`src/rtl/fu_dispatcher_pkg.sv`:
```
// Shared definitions for the IoT filtering front end: function codes,
// issuer state encoding and default datapath widths.
package fu_dispatcher_pkg;

  localparam int DATA_W_DEF = 128;
  localparam int BYTE_W_DEF = 8;

  // Function codes carried on fn_sel / fu_fn; FnNone is never answered by a unit.
  typedef enum logic [2:0] {
    FnNone    = 3'd0,
    Bin2Gray  = 3'd1,
    Gray2Bin  = 3'd2,
    FnMedian  = 3'd3,
    FnThresh  = 3'd4,
    FnDelta   = 3'd5
  } fn_e;

  typedef enum logic [1:0] {
    StIdle,
    StIssue,
    StWait,
    StOut
  } state_e;

endpackage

```
`src/rtl/byte_packer.sv`:
```
// Collects BYTE_W-bit samples into one DATA_W word, first byte in the top lane.
// With FU_DISPATCH_SKID_EN a completed word can wait in a pending buffer.
module byte_packer
  import fu_dispatcher_pkg::*;
#(
  parameter int DATA_W = DATA_W_DEF,
  parameter int BYTE_W = BYTE_W_DEF
) (
  input  logic              clk,
  input  logic              rst,
  input  logic              i_en,
  input  logic [BYTE_W-1:0] i_byte,
  input  logic [2:0]        i_fn,
  input  logic              i_issuer_free,
  output logic              o_ready,
  output logic              o_avail,
  output logic [DATA_W-1:0] o_word,
  output logic [2:0]        o_fn
);

  localparam int LANES   = DATA_W / BYTE_W;
  localparam int CNT_W   = $clog2(LANES);
  localparam int LANES_W = DATA_W - BYTE_W;

  logic [CNT_W-1:0]   r_cnt;
  logic [LANES_W-1:0] r_lanes;
  logic [2:0]         r_fn;

  logic               w_accept;
  logic               w_last;
  logic [DATA_W-1:0]  w_word;
  logic [2:0]         w_fn;

  // The final byte is never stored: it completes the word combinationally.
  assign w_accept = i_en && o_ready;
  assign w_last   = w_accept && (r_cnt == CNT_W'(LANES - 1));
  assign w_word   = {r_lanes, i_byte};
  assign w_fn     = (r_cnt == '0) ? i_fn : r_fn;

  // NOTE: the lane buffer is reset too, so a word cut short by reset never leaks into fu_data.
  always_ff @(posedge clk or posedge rst) begin
    if (rst) begin
      r_cnt   <= '0;
      r_lanes <= '0;
      r_fn    <= '0;
    end else if (w_accept) begin
      r_lanes <= {r_lanes[LANES_W-BYTE_W-1:0], i_byte};
      if (r_cnt == '0) r_fn <= i_fn;
      r_cnt <= w_last ? '0 : r_cnt + CNT_W'(1);
    end
  end

`ifdef FU_DISPATCH_SKID_EN
  logic              r_pending;
  logic [DATA_W-1:0] r_buf;
  logic [2:0]        r_buf_fn;
  logic              w_take;

  assign o_ready = !r_pending;
  assign o_avail = r_pending || w_last;
  assign w_take  = i_issuer_free && o_avail;
  assign o_word  = r_pending ? r_buf : w_word;
  assign o_fn    = r_pending ? r_buf_fn : w_fn;

  always_ff @(posedge clk or posedge rst) begin
    if (rst) begin
      r_pending <= 1'b0;
      r_buf     <= '0;
      r_buf_fn  <= '0;
    end else if (w_last && !w_take) begin
      r_pending <= 1'b1;
      r_buf     <= w_word;
      r_buf_fn  <= w_fn;
    end else if (w_take) begin
      r_pending <= 1'b0;
    end
  end
`else
  assign o_ready = i_issuer_free;
  assign o_avail = w_last;
  assign o_word  = w_word;
  assign o_fn    = w_fn;
`endif

endmodule

```
`src/rtl/fu_dispatcher.sv`:
```
// Packs the sensor byte stream into words, issues each to a function unit and
// returns its result; a watchdog aborts unanswered issues. Option: FU_DISPATCH_SKID_EN.
module fu_dispatcher
  import fu_dispatcher_pkg::*;
#(
  parameter int DATA_W  = DATA_W_DEF,
  parameter int BYTE_W  = BYTE_W_DEF,
  parameter int TIMEOUT = 255
) (
  input  logic              clk,
  input  logic              rst,
  input  logic              in_en,
  input  logic [BYTE_W-1:0] iot_in,
  input  logic [2:0]        fn_sel,
  output logic              in_ready,
  output logic              fu_en,
  output logic [2:0]        fu_fn,
  output logic [DATA_W-1:0] fu_data,
  input  logic [DATA_W-1:0] fu_result,
  input  logic              fu_valid,
  output logic [DATA_W-1:0] iot_out,
  output logic              valid,
  output logic              err
);

  state_e            r_state;
  logic [15:0]       r_wd;
  logic              r_fu_en;
  logic [2:0]        r_fu_fn;
  logic [DATA_W-1:0] r_fu_data;
  logic [DATA_W-1:0] r_iot_out;
  logic              r_valid;
  logic              r_err;

  logic              w_free;
  logic              w_avail;
  logic              w_take;
  logic [DATA_W-1:0] w_word;
  logic [2:0]        w_fn;

`ifdef FU_DISPATCH_SKID_EN
  assign w_free = (r_state == StIdle) || (r_state == StOut);
`else
  assign w_free = (r_state == StIdle);
`endif
  assign w_take = w_free && w_avail;

  byte_packer #(
    .DATA_W (DATA_W),
    .BYTE_W (BYTE_W)
  ) u_packer (
    .clk           (clk),
    .rst           (rst),
    .i_en          (in_en),
    .i_byte        (iot_in),
    .i_fn          (fn_sel),
    .i_issuer_free (w_free),
    .o_ready       (in_ready),
    .o_avail       (w_avail),
    .o_word        (w_word),
    .o_fn          (w_fn)
  );

  always_ff @(posedge clk or posedge rst) begin
    if (rst) begin
      r_state   <= StIdle;
      r_wd      <= '0;
      r_fu_en   <= 1'b0;
      r_fu_fn   <= '0;
      r_fu_data <= '0;
      r_iot_out <= '0;
      r_valid   <= 1'b0;
      r_err     <= 1'b0;
    end else begin
      // NOTE: pulse outputs default low here with <=, so each branch only raises what it needs.
      r_fu_en <= 1'b0;
      r_valid <= 1'b0;
      r_err   <= 1'b0;
      case (r_state)
        StIdle, StOut: begin
          if (w_take) begin
            r_state   <= StIssue;
            r_fu_en   <= 1'b1;
            r_fu_fn   <= w_fn;
            r_fu_data <= w_word;
          end else begin
            r_state <= StIdle;
          end
        end
        StIssue: begin
          r_state <= StWait;
          r_wd    <= '0;
        end
        StWait: begin
          // A result arriving on the timeout cycle still counts.
          if (fu_valid) begin
            r_iot_out <= fu_result;
            r_valid   <= 1'b1;
            r_state   <= StOut;
          end else if (r_wd == 16'(TIMEOUT)) begin
            r_err   <= 1'b1;
            r_state <= StIdle;
          end else begin
            r_wd <= r_wd + 16'd1;
          end
        end
        default: r_state <= StIdle;
      endcase
    end
  end

  assign fu_en   = r_fu_en;
  assign fu_fn   = r_fu_fn;
  assign fu_data = r_fu_data;
  assign iot_out = r_iot_out;
  assign valid   = r_valid;
  assign err     = r_err;

endmodule
```
`config.mk`:
```
export PLATFORM = ihp-sg13g2
export DESIGN_NAME = fu_dispatcher
export DESIGN_NICKNAME = d
export VERILOG_FILES = /design/src/rtl/fu_dispatcher_pkg.sv /design/src/rtl/byte_packer.sv /design/src/rtl/fu_dispatcher.sv
export SDC_FILE = /design/constraint.sdc
export NUM_CORES = 1
export LEC_CHECK = 0
export BUFFER_PORTS_ARGS = -buffer_cell sg13g2_buf_2
export CAP_MARGIN = 15
export CORE_ASPECT_RATIO = 2
export CORE_MARGIN = 30
export CORE_UTILIZATION = 45
export DETAILED_ROUTE_END_ITERATION = 7
export GPL_TIMING_DRIVEN = 0
export PLACE_DENSITY = 0.78
export SLEW_MARGIN = 25
export SYNTH_ARGS = -nofsm -noshare
export SYNTH_HDL_FRONTEND = slang
export SYNTH_HIERARCHICAL = 1
export SYNTH_SLANG_ARGS = --single-unit
```
`constraint.sdc`:
```
create_clock -name clk -period 5.7 [get_ports clk]
set_input_delay 1.14 -clock clk [delete_from_list [all_inputs] [get_ports clk]]
set_output_delay 1.14 -clock clk [all_outputs]
set_load 0.01 [all_outputs]
```
==> results of run 1 <==
## path summary, 6_finish.rpt
| kind | slack (ns) | startpoint | cells past startpoint | endpoint |
|---|---|---|---|---|
| setup / recovery | 2.76 | in_en | 13 | fu_data[46]$_DFFE_PP0P_ |
| hold / removal | 0.28 | r_wd[2]$_DFFE_PP0P_ | 2 | r_wd[2]$_DFFE_PP0P_ |
| setup reg to reg | 3.17 | r_state[1]$_DFFE_PP0P_ | 13 | fu_data[46]$_DFFE_PP0P_ |
| hold reg to reg | 0.28 | r_wd[2]$_DFFE_PP0P_ | 2 | r_wd[2]$_DFFE_PP0P_ |
| max in group asynchronous | 3.28 | rst | 8 | iot_out[81]$_DFFE_PP0P_ |
| min in group asynchronous | 1.41 | rst | 4 | iot_out[109]$_DFFE_PP0P_ |
## power groups by stage
stage | Sequential, mW | Combinational (mW) | Clock [mW]
detailed placement | 6.13 | 2.25 | 0
finish | 6.11 | 2.24 | 2.49
global placement | 6.13 | 2.15 | 0
floorplan | 6.16 | 1.06 | 0
global route | 6.21 | 2.40 | 2.59
CTS | 6.12 | 2.27 | 2.50
## layout make-up
type                       count  share of cell area [%]
inverter                       6                  0.0962
timing repair buffer         518                    12.5
clock buffer                  65                    8.23
sequential                   407                    55.6
clock inverter                 1                  0.0152
multi-input combinational    472                    22.1
buffer                        55                    1.38
## critical path: stages
cell and delay, ns:
buf_2 0.06, and2_1 0.08, buf_4 0.10, buf_1 0.20, and4_2 0.25, and2_1 0.09
and2_1 0.08, buf_2 0.11, buf_2 0.10, buf_1 0.21, buf_2 0.18, buf_1 0.27
mux2_1 0.23
## per-layer routing
metal	share of wire, %	vias up	GRT usage, %
Metal4	0.94	0	0.0440
Metal5	0	-	0
Metal2	48	4721	19.5
Metal3	51	63	15.2
Metal1	-	4833	-
## cell usage in the layout, fill, tap and decap left out
cell / netlist / final
a21oi_1: 6 / 6
and2_1: 8 / 8
and3_1: 2 / 2
and4_1: 1 / 1
and4_2: 1 / 1
buf_1: 22 / 135
buf_16: 0 / 65
buf_2: 28 / 433
buf_4: 4 / 4
buf_8: 1 / 1
dfrbpq_1: 407 / 407
inv_1: 6 / 6
inv_2: 0 / 1
mux2_1: 384 / 384
mux2_2: 3 / 3
nand2_1: 4 / 4
nand2_2: 2 / 2
nand2b_1: 2 / 2
nand3_1: 8 / 8
nand3b_1: 2 / 2
nand4_1: 5 / 5
nor2_1: 14 / 14
nor2b_1: 4 / 4
nor3_1: 3 / 3
nor3_2: 2 / 2
nor4_1: 2 / 2
nor4_2: 2 / 2
o21ai_1: 3 / 3
or2_1: 1 / 1
or3_1: 1 / 1
xnor2_1: 4 / 4
xor2_1: 8 / 8
## flip-flops by register name (all words and copies together) (netlist names)
register,count
r_state,2
r_wd,16
fu_fn,3
u_packer/r_cnt,4
valid,1
fu_en,1
err,1
iot_out,128
fu_data,128
u_packer/r_fn,3
u_packer/r_lanes,120
## logic make-up after synthesis
family | count (synthesis) | synth area share, %
flops | 407 | 70.2
xor+xnor | 12 | 0.614
mux | 387 | 24.8
buf+inv | 61 | 1.86
compound gates | 9 | 0.288
simple gates | 64 | 2.24
==> reports/metrics.cfg, run 1 <==
[placement]
port-buffer-count = 405
place_congestion = 0.630
dp_hpwl_um = 54100
place_inst = 1457
dpl-instance-area_um2 = 32900
place_worst_setup_slack_ns = 2.49

[power_and_ir_drop]
switchingPower_mw = 2.31
cell_internal_pwr_mw = 8.53
netSwitchingFraction_pct = 21.3
power.share.combinational_pct = 20.7
vdd_ir_drop_max_mv = 3.28
power.clock.fraction_pct = 22.9
seq_power_share_pct = 56.4
p_total_mw = 10.8
power_density_nw_per_um2 = 303
p_leak_nw = 1980

[final_layout]
fill_cells = 2872
finish.utilization_pct = 57.6
area.sequential_um2 = 19900
final_cells = 1524
multi_input_area_um2 = 7920
num-nets-final = 1663
antennaDiodeCount = 0
final_layout_size_suffix_gt1_share_pct = 33.7
layout.cell_area.non_filler_um2 = 35800
area_delta_synth_final_pct = 26.2

[floorplan]
pin_count = 406
die_area_um2 = 98600
coreArea_um2 = 62300
num_tap_cells = 0
die_width_um = 238
floorplan.initialDensity_pct = 45.6
rows = 93
die_height_um = 415

[yosys]
post-synth-top-count-cell = dfrbpq_1
netlist_instances = 940
syn_nets = 1083
post_synth_instance_area_um2 = 28400
synth_area_per_cell_um2 = 30.2
post-synth-top-area-fraction_pct = 70.2
synthesis_warning_total = 4
synth.cells.most_frequent = 407 x dfrbpq_1, 384 x mux2_1, 28 x buf_2
synth.largest_area_cell = dfrbpq_1
yosysUniqueCellTypes = 30
sequential_cell_area_fraction_in_the_yosys_report_pct = 70.2
synth-seq-cells = 407
postSynth.topFlopCell = dfrbpq_1
post_synth_main_area_contributors = dfrbpq_1 70%, mux2_1 25%, buf_2 0.89%

[sta]
final_hold_viol_count = 0
fin_tns_setup_ns = 0
tightestPinTransition_ns = 0.384
period_minus_slack_ns = 2.94
max_clock_freq_ghz = 0.340
holdWs_ns = 0.284
endpoints_failing_setup = 0
rsz_0062_raised_after_global_routing = no
final-max-slew-violation-count = 0
worst_clock_skew_ns = 0.00888
layout_setup_ws_ns = 2.76
worst_slew_margin_rel_pct = 84.7
layout_worst_path_cycle_share_pct = 51.7
fanout_violations = 0

[cts]
post_cts_hold_buffer_count = 0
post-cts-setup-buffer-count = 0
worst_setup_hold_path_clk_slew_ns = 0.02
numCtsBuffers = 60
tritoncts_clock_tree = built
cts.htree.levels = 3
clock_latency_ns = 0.28
root_buffer_selected_by_cts = buf_16
clk_path_buf_depth = 3
numClockSinks = 407
post_cts.resized_instances = 0

[setup_path]
critPathKind = in -> reg
endpoint_kind = flop
worstPathRequired_ns = 5.86
startpoint_type = input pin
critical_path.max_fanout = 8
worst_ep_arrival_time_ns = 3.10

[worst_hold_path]
worstHoldPathType = reg -> reg

[global_route]
grt-ovfl-total = 0
global_route_wire_length_before_repair_um = 92300
grt_max_degree = 11
first_global_vias = 10487
grt_usage_pct = 8.62
initial_antenna_violation_count = 0

[drt]
drt_total_wl_um = 67000
wl_per_cell_um = 43.9
metal4_length_um = 632
remaining_drc_errors = 0
wl_metal3_um = 34400
routedLengthmetal2_um = 32000
num_vias = 9617
via_per_inst = 6.31
initialDrtViolationCount = 350
drt_pre_antenna_iters = 4
final_antenna_net_count = 0

[outcome]
status = completed

[flow_run]
maxCapViolCount = 0

Note: power is estimated with default switching activity, not from simulation.
==> inputs of run 2 (changes only) <==
Settings changed: PLACE_DENSITY 0.78 to 0.75.
Clock period 5.7 ns to 2.9 ns, I/O delays scaled along.
==> reports/metrics.cfg, run 2 (same netlist as run 1, synthesis figures left out) <==
[setup_path]
endpoint_kind = flop  ; unchanged
r2r_setup_slack_ns = 0.38  ; was 3.17 ns
regToRegEndpoint = fu_data[44]$_DFFE_PP0P_  ; was fu_data[46]$_DFFE_PP0P_
critical_path.max_fanout = 8  ; unchanged
worst_ep_arrival_time_ns = 2.68  ; was 3.10 ns
startpoint_type = flop  ; was input pin
critPathKind = reg -> reg  ; was in -> reg
worstReg2RegStart = r_state[1]$_DFFE_PP0P_  ; unchanged
worstPathRequired_ns = 3.06  ; was 5.86 ns
crit_start = r_state[1]$_DFFE_PP0P_  ; was in_en
worst-r2r-cell-count = 13  ; unchanged

[flow_run]
maxCapViolCount = 0  ; unchanged

[global_route]
grt_usage_pct = 8.59  ; was 8.62%
first_global_vias = 10640  ; was 10487
grt-ovfl-total = 0  ; unchanged
global_route_wire_length_before_repair_um = 92000  ; was 92300 µm
initial_antenna_violation_count = 0  ; unchanged
grt_max_degree = 9  ; was 11

[final_layout]
antennaDiodeCount = 0  ; unchanged
layout.cells.most_common_list = 433 x buf_2, 407 x dfrbpq_1, 384 x mux2_1  ; unchanged
mostFrequentLayoutCell = buf_2  ; unchanged
area_delta_synth_final_pct = 26.3  ; was 26.2%
final_layout_size_suffix_gt1_share_pct = 33.7  ; about the same
num-nets-final = 1665  ; was 1663
finish.utilization_pct = 57.6  ; about the same

[cts]
post_cts.resized_instances = 0  ; unchanged
root_buffer_selected_by_cts = buf_16  ; unchanged
numClockSinks = 407  ; unchanged
numCtsBuffers = 60  ; unchanged
tritoncts_clock_tree = built  ; unchanged
clock_latency_ns = 0.29  ; was 0.28 ns
post_cts_hold_buffer_count = 0  ; unchanged
worst_setup_hold_path_clk_slew_ns = 0.03  ; was 0.02 ns
cts.htree.levels = 3  ; unchanged
post-cts-setup-buffer-count = 0  ; unchanged
clk_path_buf_depth = 3  ; unchanged

[floorplan]
die_height_um = 415  ; unchanged
num_tap_cells = 0  ; unchanged
floorplan.initialDensity_pct = 45.6  ; unchanged
coreArea_um2 = 62300  ; unchanged
pin_count = 406  ; unchanged
die_area_um2 = 98600  ; unchanged
rows = 93  ; unchanged
die_width_um = 238  ; unchanged

[sta]
layout_worst_path_cycle_share_pct = 86.7
rsz_0062_raised_after_global_routing = no  ; unchanged
final_hold_viol_count = 0  ; unchanged
tightestPinTransition_ns = 0.379  ; was 0.384 ns
final-max-slew-violation-count = 0  ; unchanged
fin_tns_setup_ns = 0  ; unchanged
fanout_violations = 0  ; unchanged
worst_clock_skew_ns = 0.0103  ; was 0.00888 ns
period_minus_slack_ns = 2.52
worst_slew_margin_rel_pct = 84.9  ; was 84.7%
endpoints_failing_setup = 0  ; unchanged
max_clock_freq_ghz = 0.398

[drt]
routedLengthmetal2_um = 32100  ; was 32000 µm
wl_per_cell_um = 43.2  ; was 43.9 µm
num_vias = 9583  ; was 9617
via_per_inst = 6.28  ; was 6.31
remaining_drc_errors = 0  ; unchanged
wl_metal3_um = 33400  ; was 34400 µm
final_antenna_net_count = 0  ; unchanged
initialDrtViolationCount = 401  ; was 350
metal4_length_um = 502  ; was 632 µm
drt_total_wl_um = 66000  ; was 67000 µm
drt_pre_antenna_iters = 4  ; unchanged

[outcome]
status = completed  ; unchanged

[power_and_ir_drop]
power_density_nw_per_um2 = 593  ; was 303 nW/µm²
power.clock.fraction_pct = 22.9  ; about the same
power.share.combinational_pct = 20.5  ; was 20.7%
seq_power_share_pct = 56.5  ; was 56.4%
p_total_mw = 21.3  ; was 10.8 mW
cell_internal_pwr_mw = 16.8  ; was 8.53 mW
vdd_ir_drop_max_mv = 5.37  ; was 3.28 mV
netSwitchingFraction_pct = 21.1  ; was 21.3%
switchingPower_mw = 4.49  ; was 2.31 mW
p_leak_nw = 1980  ; about the same

[placement]
place_congestion = 0.622  ; was 0.630
dp_hpwl_um = 53300  ; was 54100 µm
port-buffer-count = 405  ; unchanged

[worst_hold_path]
hold_start = r_wd[2]$_DFFE_PP0P_  ; unchanged
worstHoldEndpoint = r_wd[2]$_DFFE_PP0P_  ; unchanged
worstHoldPathType = reg -> reg  ; unchanged
min_delay_path_depth = 2  ; unchanged

==> run 2: cell types whose count changed in the layout (fill, tap and decap cells not counted) <==
cell / change
buf_1: +2
inv_1: -1
inv_4: +1
==> run 2: metal layers <==
metal,share of wire [%],GRT usage (%),vias up
Metal4,0.76,0.0484,0
Metal5,0,0,-
Metal2,49,19.6,4680
Metal1,-,-,4833
Metal3,51,15.1,70
==> run 2: final cells by class <==
cell class                      count  area [µm²]
Fill cell                        2908       26400
Sequential cell                   407       19900
Multi-Input combinational cell    472        7920
Timing Repair Buffer              520        4510
Clock buffer                       65        2950
Buffer                             55         495
Inverter                            6        39.9
Clock inverter                      1        5.44
==> run 2: worst max path at each step <==
stage	endpoint	slack, ns
finish	fu_data[44]$_DFFE_PP0P_	0.38
global route	fu_data[44]$_DFFE_PP0P_	0.24
CTS	fu_data[44]$_DFFE_PP0P_	0.38
detailed placement	fu_data[40]$_DFFE_PP0P_	0.25
global placement	iot_out[89]$_DFFE_PP0P_	0.23
floorplan	err$_DFF_PP0_	0.89
==> run 2: stage by stage <==
stage	area [µm²]	hold WS, ns	instances	setup slack (ns)
after floorplan	28400	0.265	940	0.887
after global placement	32100	0.275	1345	0.231
after detailed placement	32900	0.282	1460	0.248
after CTS	35900	0.289	1526	0.378
after global routing	35900	0.297	1526	0.244
final	35900	0.294	1526	0.385
==> run 2: critical path, stage by stage, from the launching register on <==
cell      delay (ns)
dfrbpq_1        0.19
nor2_1          0.24
and2_1          0.16
buf_4           0.10
buf_1           0.20
and4_2          0.25
and2_1          0.09
and2_1          0.08
buf_2           0.11
buf_2           0.10
buf_1           0.21
buf_2           0.18
buf_1           0.26
mux2_1          0.22
==> run 2: power by group through the flow <==
| stage | clock network, mW | registers, mW | logic [mW] |
|---|---|---|---|
| floorplan | 0 | 12.1 | 2.09 |
| detailed placement | 0 | 12.1 | 4.40 |
| global route | 5.11 | 12.2 | 4.71 |
| finish | 4.88 | 12.0 | 4.36 |
| global placement | 0 | 12.0 | 4.23 |
| CTS | 4.92 | 12.0 | 4.44 |
